===== src/rtl/read_test_sequencer_if.sv =====
// Handshake/status bundle between the okHost endpoints, the read-test
// sequencer and the generator/FIFO/pipe-out datapath.
//   master: trigger/wire side (start, abort, transfer_len) plus datapath
//           status (pipe_out_read, fifo_almost_full, fifo_empty)
//   slave : sequencer side (fifo_rst, gen_reset, gen_enable, counters,
//           busy/done/underrun)
interface read_test_sequencer_if;
    logic        start;
    logic        abort;
    logic [31:0] transfer_len;
    logic        pipe_out_read;
    logic        fifo_almost_full;
    logic        fifo_empty;
    logic        fifo_rst;
    logic        gen_reset;
    logic        gen_enable;
    logic [63:0] clk_counts;
    logic [31:0] words_read;
    logic        busy;
    logic        done;
    logic        underrun;

    modport master (
        output start, abort, transfer_len,
        output pipe_out_read, fifo_almost_full, fifo_empty,
        input  fifo_rst, gen_reset, gen_enable,
        input  clk_counts, words_read, busy, done, underrun
    );

    modport slave (
        input  start, abort, transfer_len,
        input  pipe_out_read, fifo_almost_full, fifo_empty,
        output fifo_rst, gen_reset, gen_enable,
        output clk_counts, words_read, busy, done, underrun
    );
endinterface


===== src/rtl/read_test_sequencer.sv =====
// Sequencer for one measured pipe-out read-throughput run:
// flush -> settle -> generate/count reads -> done, timed in okClk cycles.
//   okClk  : clock, rising edge
//   reset  : synchronous, active-high
//   bus    : read_test_sequencer_if.slave (triggers, FIFO status,
//            generator controls, clk_counts/words_read, busy/done/underrun)
module read_test_sequencer #(
    parameter int FLUSH_CYCLES  = 8,
    parameter int SETTLE_CYCLES = 16
) (
    input logic                  okClk,
    input logic                  reset,
    read_test_sequencer_if.slave bus
);
    localparam int PMAX = (FLUSH_CYCLES > SETTLE_CYCLES) ?
                          FLUSH_CYCLES : SETTLE_CYCLES;
    localparam int CW   = $clog2(PMAX + 1);

    typedef enum logic [2:0] {
        IDLE, FLUSH, SETTLE, RUN, DONE
    } state_t;

    state_t      state_q, state_d;
    logic        busy_q, done_q, flush_q;
    logic [CW-1:0] phase_q;
    logic [31:0] len_q;
    logic [63:0] counts_q;
    logic [31:0] words_q;
    logic        underrun_q;
    logic        gen_enable;

    logic start_ok;
    logic run_cnt;
    logic last_read;

    // abort always beats a coincident start
    assign start_ok = bus.start & ~bus.abort &
                      ((state_q == IDLE) | (state_q == DONE));
    assign run_cnt  = (state_q == RUN) & ~bus.abort;
    assign last_read = bus.pipe_out_read & (len_q != 32'd0) &
                       (words_q == len_q - 32'd1);

    // state register; busy/done/flush are flopped from next state so
    // they come straight off a register
    always_ff @(posedge okClk) begin
        if (reset) begin
            state_q <= IDLE;
            busy_q  <= 1'b0;
            done_q  <= 1'b0;
            flush_q <= 1'b0;
        end else begin
            state_q <= state_d;
            busy_q  <= (state_d == FLUSH) | (state_d == SETTLE) |
                       (state_d == RUN);
            done_q  <= (state_d == DONE);
            flush_q <= (state_d == FLUSH);
        end
    end

    // next-state logic
    always_comb begin
        state_d = state_q;
        unique case (state_q)
            IDLE, DONE: begin
                if (start_ok) state_d = FLUSH;
            end
            FLUSH: begin
                if (bus.abort)             state_d = IDLE;
                else if (phase_q == '0)    state_d = SETTLE;
            end
            SETTLE: begin
                if (bus.abort)             state_d = IDLE;
                else if (phase_q == '0)
                    state_d = (len_q == 32'd0) ? DONE : RUN;
            end
            RUN: begin
                if (bus.abort)             state_d = IDLE;
                else if (last_read)        state_d = DONE;
            end
            default: state_d = IDLE;
        endcase
    end

    // output logic; gen_enable has zero-cycle response to almost-full
    always_comb begin
        gen_enable = 1'b0;
        if (state_q == RUN) gen_enable = ~bus.fifo_almost_full;
    end

    // phase counter, length latch and run counters
    always_ff @(posedge okClk) begin
        if (reset) begin
            phase_q    <= '0;
            len_q      <= 32'd0;
            counts_q   <= 64'd0;
            words_q    <= 32'd0;
            underrun_q <= 1'b0;
        end else begin
            if (start_ok) begin
                len_q      <= bus.transfer_len;
                counts_q   <= 64'd0;
                words_q    <= 32'd0;
                underrun_q <= 1'b0;
                phase_q    <= CW'(FLUSH_CYCLES - 1);
            end else begin
                if (state_q == FLUSH && phase_q == '0)
                    phase_q <= CW'(SETTLE_CYCLES - 1);
                else if (phase_q != '0)
                    phase_q <= phase_q - 1'b1;
                if (run_cnt) begin
                    counts_q <= counts_q + 64'd1;
                    if (bus.pipe_out_read) begin
                        words_q <= words_q + 32'd1;
                        if (bus.fifo_empty) underrun_q <= 1'b1;
                    end
                end
            end
        end
    end

    assign bus.fifo_rst   = flush_q;
    assign bus.gen_reset  = flush_q;
    assign bus.gen_enable = gen_enable;
    assign bus.clk_counts = counts_q;
    assign bus.words_read = words_q;
    assign bus.busy       = busy_q;
    assign bus.done       = done_q;
    assign bus.underrun   = underrun_q;
endmodule


===== src/flat_wrapper.sv =====
// flat-port wrapper written by rule: the top's interface ports become plain ports
module read_test_sequencer_flat 
#(
    parameter int FLUSH_CYCLES  = 8,
    parameter int SETTLE_CYCLES = 16
)
  (okClk, reset, bus_start, bus_abort, bus_transfer_len, bus_pipe_out_read, bus_fifo_almost_full, bus_fifo_empty, bus_fifo_rst, bus_gen_reset, bus_gen_enable, bus_clk_counts, bus_words_read, bus_busy, bus_done, bus_underrun);
  read_test_sequencer_if bus_i ();
  input logic okClk;
  input logic reset;
  input wire logic [$bits(bus_i.start)-1:0] bus_start;
  input wire logic [$bits(bus_i.abort)-1:0] bus_abort;
  input wire logic [$bits(bus_i.transfer_len)-1:0] bus_transfer_len;
  input wire logic [$bits(bus_i.pipe_out_read)-1:0] bus_pipe_out_read;
  input wire logic [$bits(bus_i.fifo_almost_full)-1:0] bus_fifo_almost_full;
  input wire logic [$bits(bus_i.fifo_empty)-1:0] bus_fifo_empty;
  output wire logic [$bits(bus_i.fifo_rst)-1:0] bus_fifo_rst;
  output wire logic [$bits(bus_i.gen_reset)-1:0] bus_gen_reset;
  output wire logic [$bits(bus_i.gen_enable)-1:0] bus_gen_enable;
  output wire logic [$bits(bus_i.clk_counts)-1:0] bus_clk_counts;
  output wire logic [$bits(bus_i.words_read)-1:0] bus_words_read;
  output wire logic [$bits(bus_i.busy)-1:0] bus_busy;
  output wire logic [$bits(bus_i.done)-1:0] bus_done;
  output wire logic [$bits(bus_i.underrun)-1:0] bus_underrun;
  assign bus_i.start = bus_start;
  assign bus_i.abort = bus_abort;
  assign bus_i.transfer_len = bus_transfer_len;
  assign bus_i.pipe_out_read = bus_pipe_out_read;
  assign bus_i.fifo_almost_full = bus_fifo_almost_full;
  assign bus_i.fifo_empty = bus_fifo_empty;
  assign bus_fifo_rst = bus_i.fifo_rst;
  assign bus_gen_reset = bus_i.gen_reset;
  assign bus_gen_enable = bus_i.gen_enable;
  assign bus_clk_counts = bus_i.clk_counts;
  assign bus_words_read = bus_i.words_read;
  assign bus_busy = bus_i.busy;
  assign bus_done = bus_i.done;
  assign bus_underrun = bus_i.underrun;
  read_test_sequencer #(.FLUSH_CYCLES(FLUSH_CYCLES), .SETTLE_CYCLES(SETTLE_CYCLES)) u_core (.okClk(okClk), .reset(reset), .bus(bus_i));
endmodule

===== config.mk =====
export PLATFORM = ihp-sg13g2
export DESIGN_NAME = read_test_sequencer_flat
export DESIGN_NICKNAME = d
export VERILOG_FILES = /design/src/rtl/read_test_sequencer_if.sv /design/src/rtl/read_test_sequencer.sv /design/src/flat_wrapper.sv
export SDC_FILE = /design/constraint.sdc
export NUM_CORES = 1
export LEC_CHECK = 0
export BUFFER_PORTS_ARGS = -buffer_cell sg13g2_buf_2
export CAP_MARGIN = 20
export CORE_MARGIN = 30
export CORE_UTILIZATION = 35
export DETAILED_ROUTE_END_ITERATION = 12
export PLACE_DENSITY = 0.53
export RECOVER_POWER = 50
export SLEW_MARGIN = 15
export SYNTH_ARGS = -nofsm -noshare
export SYNTH_HDL_FRONTEND = slang
export SYNTH_SLANG_ARGS = --single-unit

===== constraint.sdc =====
create_clock -name okClk -period 2.2 [get_ports okClk]
set_clock_uncertainty 0.2 [all_clocks]
set_input_delay 0.11 -clock okClk [delete_from_list [all_inputs] [get_ports okClk]]
set_output_delay 0.11 -clock okClk [all_outputs]
set_load 0.01 [all_outputs]

==> results of run 1 <==
## layer usage
metal | vias up | global-route usage [%] | part of all wire [%]
Metal5 | - | 0 | 0.0098
Metal3 | 53 | 10.2 | 47
Metal2 | 2859 | 14.0 | 52
Metal1 | 3585 | - | -
Metal4 | 2 | 0.0813 | 1.6
## logic make-up after synthesis
kind of cell           Yosys count  share of synthesized area, %
multiplexers                    12                          1.53
XOR/XNOR                       124                          12.7
AO/OA/AOI/OAI                   69                          4.69
buffers and inverters           89                          5.30
AND/OR/NAND/NOR                437                          27.8
flip-flops                     139                          48.0
other                            1                        0.0511
## report_power, final
part | internal [uW] | switching, uW
sequential | 3490 | 32.7
clock | 2170 | 941
combinational | 210 | 256
total | 5860 | 1230
## layout make-up
cell class                 instances  area, um2
fill                            2458      21900
sequential                       139       6810
multi-input combinational        642       6630
timing repair buffer             246       2260
clock buffer                      49       1500
tie                              139       1010
inverter                          20        109
clock inverter                    11       59.9
## registers in the layout, indices dropped and copies added (netlist names)
| signal | cells |
|---|---|
| u_core.bus.busy | 1 |
| u_core.bus.clk_counts | 64 |
| u_core.phase_q | 5 |
| u_core.bus.done | 1 |
| u_core.state_q | 2 |
| u_core.bus.words_read | 32 |
| u_core.len_q | 32 |
| u_core.bus.underrun | 1 |
| u_core.bus.fifo_rst | 1 |
## worst min-delay path: stages, from the launching register on
cell and delay [ns]:
dfrbpq_1 0.17, inv_1 0.03, a21oi_1 0.05
## stage by stage
step | worst slack, ns | util (%) | std cells | power [uW] | area [um2]
detailed placement | 0.160 | 40.4 | 1143 | 3970 | 16300
global placement | 0.189 | 40.4 | 1143 | 3970 | 16300
floorplan | 0.315 | - | 1009 | 3860 | 15200
finish | 0.157 | 45.6 | 1246 | 7100 | 18400
CTS | 0.147 | 46.1 | 1246 | 7150 | 18600
global route | 0.00231 | 45.6 | 1246 | 7340 | 18400
## Yosys cell counts
master    count
nor3_2        7
buf_4         9
and3_2        1
buf_1        49
nand2b_1     13
nand3_1      31
nand2_1     112
nor4_1       12
and4_1       14
buf_8         4
o21ai_1      11
buf_2         7
a21oi_1      46
a21o_1        4
or3_1         5
or2_1         6
nor2b_1       7
nand4_1      23
a221oi_1      3
nor4_2        8
xor2_1       63
nor2_2        2
or4_1         4
dfrbpq_1    139
nand3b_1     10
nor2_1      125
and3_1       10
a22oi_1       5
inv_1        20
tiehi         1
nor3_1       26
mux2_1       12
and2_1       21
xnor2_1      61
## worst max-delay path by stage
| stage | startpoint | end | slack (ns) | cells past startpoint |
|---|---|---|---|---|
| after floorplan | u_core.state_q[0] | u_core.bus.clk_counts[63] | 0.31 | 12 |
| after global placement | u_core.len_q[5] | u_core.bus.done | 0.19 | 10 |
| after CTS | u_core.state_q[1] | u_core.bus.clk_counts[63] | 0.15 | 8 |
| final | u_core.len_q[5] | u_core.bus.done | 0.16 | 10 |
| after detailed placement | u_core.state_q[1] | u_core.bus.clk_counts[63] | 0.16 | 8 |
| after global routing | u_core.len_q[6] | u_core.bus.busy | 0.002 | 10 |
## repair_timing
item / 4_1_cts / 5_1_grt
endpoints found under the hold margin: 48 / 0
gates resized for setup: 0 / 0
setup buffers: 0 / 0
hold buffers: 43 / 0
==> metrics, run 1 <==
routed wire length per instance=24.7 um; status=finished, violations left; area growth from synthesis to layout=29.4%; global-route wire length before repair=47,300 um; Antenna Cells=0; Synth top area share=48.0%; highest-count cells in the layout ignoring fill and taps=buf_1, dfrbpq_1, tiehi, nor2_1, nand2_1; largest cells by area after synthesis=dfrbpq_1, xor2_1, nor2_1; IO Pins=141; final critical-path share of the clock period=92.9%; sequential share of the synthesized area=48.0%; Skew-Pair Late Insertion Delay=0.37 ns; vias per cell=5.22; Buffers on Ports=140; FMAX=0.489 GHz; Critical Path Source Type=flop; Starting Density=35.2%; Hold Path Stages=2; CP Capture Type=flop; Tap Count=0; Slew headroom=85.7%; gr ovfl total=0; worst-case hold path end point=u_core.bus.underrun; commonest non-fill, non-tap cell in the layout=buf_1; pins over their fanout limit=1; clock buffer depth=3; critical path class=reg -> reg; largest net degree at the start of global routing=17; worst hold path type=reg -> reg; Hold Slack=0.0848 ns; # rows=53; YS warnings=1; CTS sink cnt=139; Slew Limit Fails=0; Die Wd=261 um; initial drt markers=272; initial antenna violation count=0; Core ar.=40,300 um2; crit-path leading delay family=simple AND/OR/NAND/NOR gates; Cell Chain, Critical Path=nor4_2 -> nand4_1 -> buf_1 -> buf_1 -> nor3_1 -> xnor2_1 -> nand4_1 -> or4_1 -> nor4_1 -> or2_1; share of cells above drive strength 1=8.67%; Syn Inst Count=871; CTS buffer count=49; Die ar.=68,300 um2; number of global-route vias before repair=6,969; failing checks=fanout limit; synthesized cell area=14,200 um2; R2R Path Start=u_core.len_q[5]; Metal3 wire len=14,400 um; setup TNS=0 ns; RR Endpoint=u_core.bus.done; min cycle time layout=2.04 ns; unrepaired setup endpoints after global routing=false; syn_area_per_cell=16.3 um2; Required @ worst endpoint=2.25 ns; Metal4 WL=492 um; worst slew pin tran=0.359 ns; htree depth=5; Netlist cell types=34; gr usage total=5.98%; WL Metal2=15,800 um; Yosys reg bits=139; Worst R2R Setup Slack=0.16 ns; CP Data Arrival Time=2.09 ns; Routability Congestion=0.528; PwrDens=386 nW/um2; total number of vias=6,499; r2r worst-path depth=10; DRT Wirelength=30,800 um; Setup-failing EPs final=0; CP Max Fanout=7; clock-pin transition on the worst setup and hold timing paths=0.03 ns; endpoints failing hold=0; Detailed Routing Iterations Pass 1=4; VDD IR max=7.92 mV; CP bufs+invs=2; Post-DRT Antenna Nets=0; maxcap violations=0; Layout Nets=1,276; crit-path max cell delay=0.26 ns; Detailed Place HPWL=24,200 um; CTS tree=done; Die Y=261 um; post-synth top area cell=dfrbpq_1; number of remaining DRC errors=0; P_leak=1.46 uW; slowest stage cell, crit path=or4_1; hold path startpoint=u_core.bus.underrun; clock root cell=buf_8
(Power assumes the default switching activity.)
==> run 2, diff against run 1 <==
==> constraint.sdc (replaced) <==
create_clock -name okClk -period 2.1 [get_ports okClk]
set_clock_uncertainty 0.2 [all_clocks]
set_input_delay 0.105 -clock okClk [delete_from_list [all_inputs] [get_ports okClk]]
set_output_delay 0.105 -clock okClk [all_outputs]
set_load 0.05 [all_outputs]
==> metrics, run 2 (synthesis results as in run 1) <==
crit-path leading delay family=simple AND/OR/NAND/NOR gates; highest-count cells in the layout ignoring fill and taps=buf_1, dfrbpq_1, tiehi, nor2_1, nand2_1; Core ar.=40,300 um2 (unchanged); final critical-path share of the clock period=93.9% (+1.1 points); Die Wd=261 um (unchanged); max FFs per register=64 (unchanged); Metal3 wire len=14,300 um (-0.60%); CTS buffer count=49 (unchanged); critical path class=reg -> reg; initial antenna violation count=0 (unchanged); VDD IR max=10.6 mV (+33%); Detailed Routing Iterations Pass 1=4 (unchanged); overall power=7440 uW (+4.9%); Slew Limit Fails=0 (unchanged); gr ovfl total=0 (unchanged); Int Power=6150 uW (+4.9%); P_leak=1.44 uW (-1.3%); vias per cell=5.19 (-0.51%); GRT Metal4 Usage=0.0188% (-0.063 points); Final WS setup=0.128 ns (-0.0292 ns); PwrDens=402 nW/um2 (+4.0%); total number of vias=6,575 (+1.2%); Slew headroom=85.2% (-0.48 points); worst hold path type=in -> reg; failing checks=fanout limit; Antenna Cells=0 (unchanged); WL Metal2=16,300 um (+2.9%); DRT Wirelength=31,100 um (+0.97%); initial drt markers=230 (-15%); Die Y=261 um (unchanged); most used cell, CP=nand4_1; pins over their fanout limit=1 (unchanged); clock buffer depth=3 (unchanged); Skew-Pair Late Insertion Delay=0.37 ns (about the same); min cycle time layout=1.97 ns (-0.0708 ns); routed wire length per instance=24.5 um (-0.70%); switch share=17.4% (+0.033 points); Required @ worst endpoint=2.15 ns (-0.10 ns); Routability Congestion=0.527 (-0.13%); number of global-route vias before repair=6,783 (-2.7%); Combinational Power Share=6.8% (+0.2 points); maxcap violations=0 (unchanged); gr usage total=6.01% (+0.033 points); grt Metal3 use=10.2% (about the same); clock root cell=buf_8; gr busiest metal=Metal2; share of cells above drive strength 1=8.92% (+0.25 points); CP bufs+invs=2 (unchanged); Clk network pwr share=43.7% (about the same); crit-path max cell delay=0.27 ns (about the same); fill count=2,471 (+0.53%); Post-DRT Antenna Nets=0 (unchanged); Cell Chain, Critical Path=nor4_2 -> nand4_1 -> buf_2 -> buf_1 -> or3_1 -> a22oi_1 -> nand4_1 -> or4_1 -> nor4_1 -> or2_1; worst slew pin tran=0.371 ns (+0.0121 ns); IO Pins=141 (unchanged); Metal4 WL=426 um (-13%); FMAX=0.507 GHz (+3.6%); largest net degree at the start of global routing=17 (unchanged); global-route wire length before repair=47,500 um (+0.52%); slowest stage cell, crit path=or4_1; GR Layer Usage Metal2=14.2% (+0.22 points); htree depth=5 (unchanged); dpl ws=0.0243 ns (-0.136 ns); Tap Count=0 (unchanged); number of remaining DRC errors=0 (unchanged); setup TNS=0 ns (unchanged); area growth from synthesis to layout=30.5%; Flop pwr share=49.5% (about the same); Critical Path Source Type=flop; Starting Density=35.2% (unchanged); CTS tree=done; endpoints failing hold=0 (unchanged); CP Capture Type=flop; Psw=1290 uW (+5.1%); status=finished, violations left; # rows=53 (unchanged); Detailed Place HPWL=24,700 um (+1.8%); CP Max Fanout=8 (+1); Die ar.=68,300 um2 (unchanged); Layout Nets=1,297 (+1.6%); CTS sink cnt=139 (unchanged); Buffers on Ports=140 (unchanged); Setup-failing EPs final=0 (unchanged); commonest non-fill, non-tap cell in the layout=buf_1; CP Data Arrival Time=2.02 ns (-0.07 ns); clock-pin transition on the worst setup and hold timing paths=0.03 ns (about the same)
-- run 2: worst reg2reg max path, delay by kind of cell, from the launching register on --
family | cells | stage delay [ns]
AO/OA/AOI/OAI | 1 | 0.08
buffers and inverters | 2 | 0.25
flip-flops | 1 | 0.18
AND/OR/NAND/NOR | 7 | 1.14
-- run 2: repair_timing --
action / in CTS / in global routing
hold buffers: 41 / 0
setup buffers: 0 / 4
gates resized for setup: 0 / 4
endpoints found under the hold margin: 46 / 0
setup endpoints to repair: 0 / 21
-- run 2: worst paths after layout --
check | start | end | slack, ns | depth (start not counted)
max | u_core.len_q[5] | u_core.bus.done | 0.13 | 10
min | bus_transfer_len[14] | u_core.len_q[14] | 0.08 | 4
max reg2reg | u_core.len_q[5] | u_core.bus.done | 0.13 | 10
min reg2reg | u_core.phase_q[4] | u_core.phase_q[4] | 0.09 | 1
-- run 2: layout make-up --
class                   count  area, um2  area share [%]
inverters                  20        109           0.587
repair buffers            267       2390            12.9
flip-flops and latches    139       6810            36.7
clock inverters            11       59.9           0.323
tie cells                 139       1010            5.44
multi-input cells         642       6660            35.9
clock buffers              49       1500            8.12
-- run 2: layer usage --
layer	vias to the layer above	share of wire (%)
Metal5	-	0
Metal4	0	1.4
Metal3	65	46
Metal2	2873	52
Metal1	3637	-
-- run 2: power by group through the flow --
stage                     clock network, uW  logic, uW  registers (uW)
after floorplan                           0        350            3700
after global placement                    0        458            3710
after detailed placement                  0        459            3710
after CTS                              3320        506            3680
after global routing                   3460        567            3680
final                                  3250        510            3680
-- run 2: stage by stage --
| stage | instances | utilization, % | hold slack [ns] | area [um2] |
|---|---|---|---|---|
| finish | 1267 | 46.0 | 0.0809 | 18500 |
| CTS | 1263 | 46.3 | 0.0592 | 18700 |
| global route | 1267 | 46.0 | 0.0677 | 18500 |
| floorplan | 1009 | - | 0.0108 | 15200 |
| detailed placement | 1162 | 40.8 | 0.0800 | 16400 |
| global placement | 1162 | 40.8 | 0.0782 | 16400 |
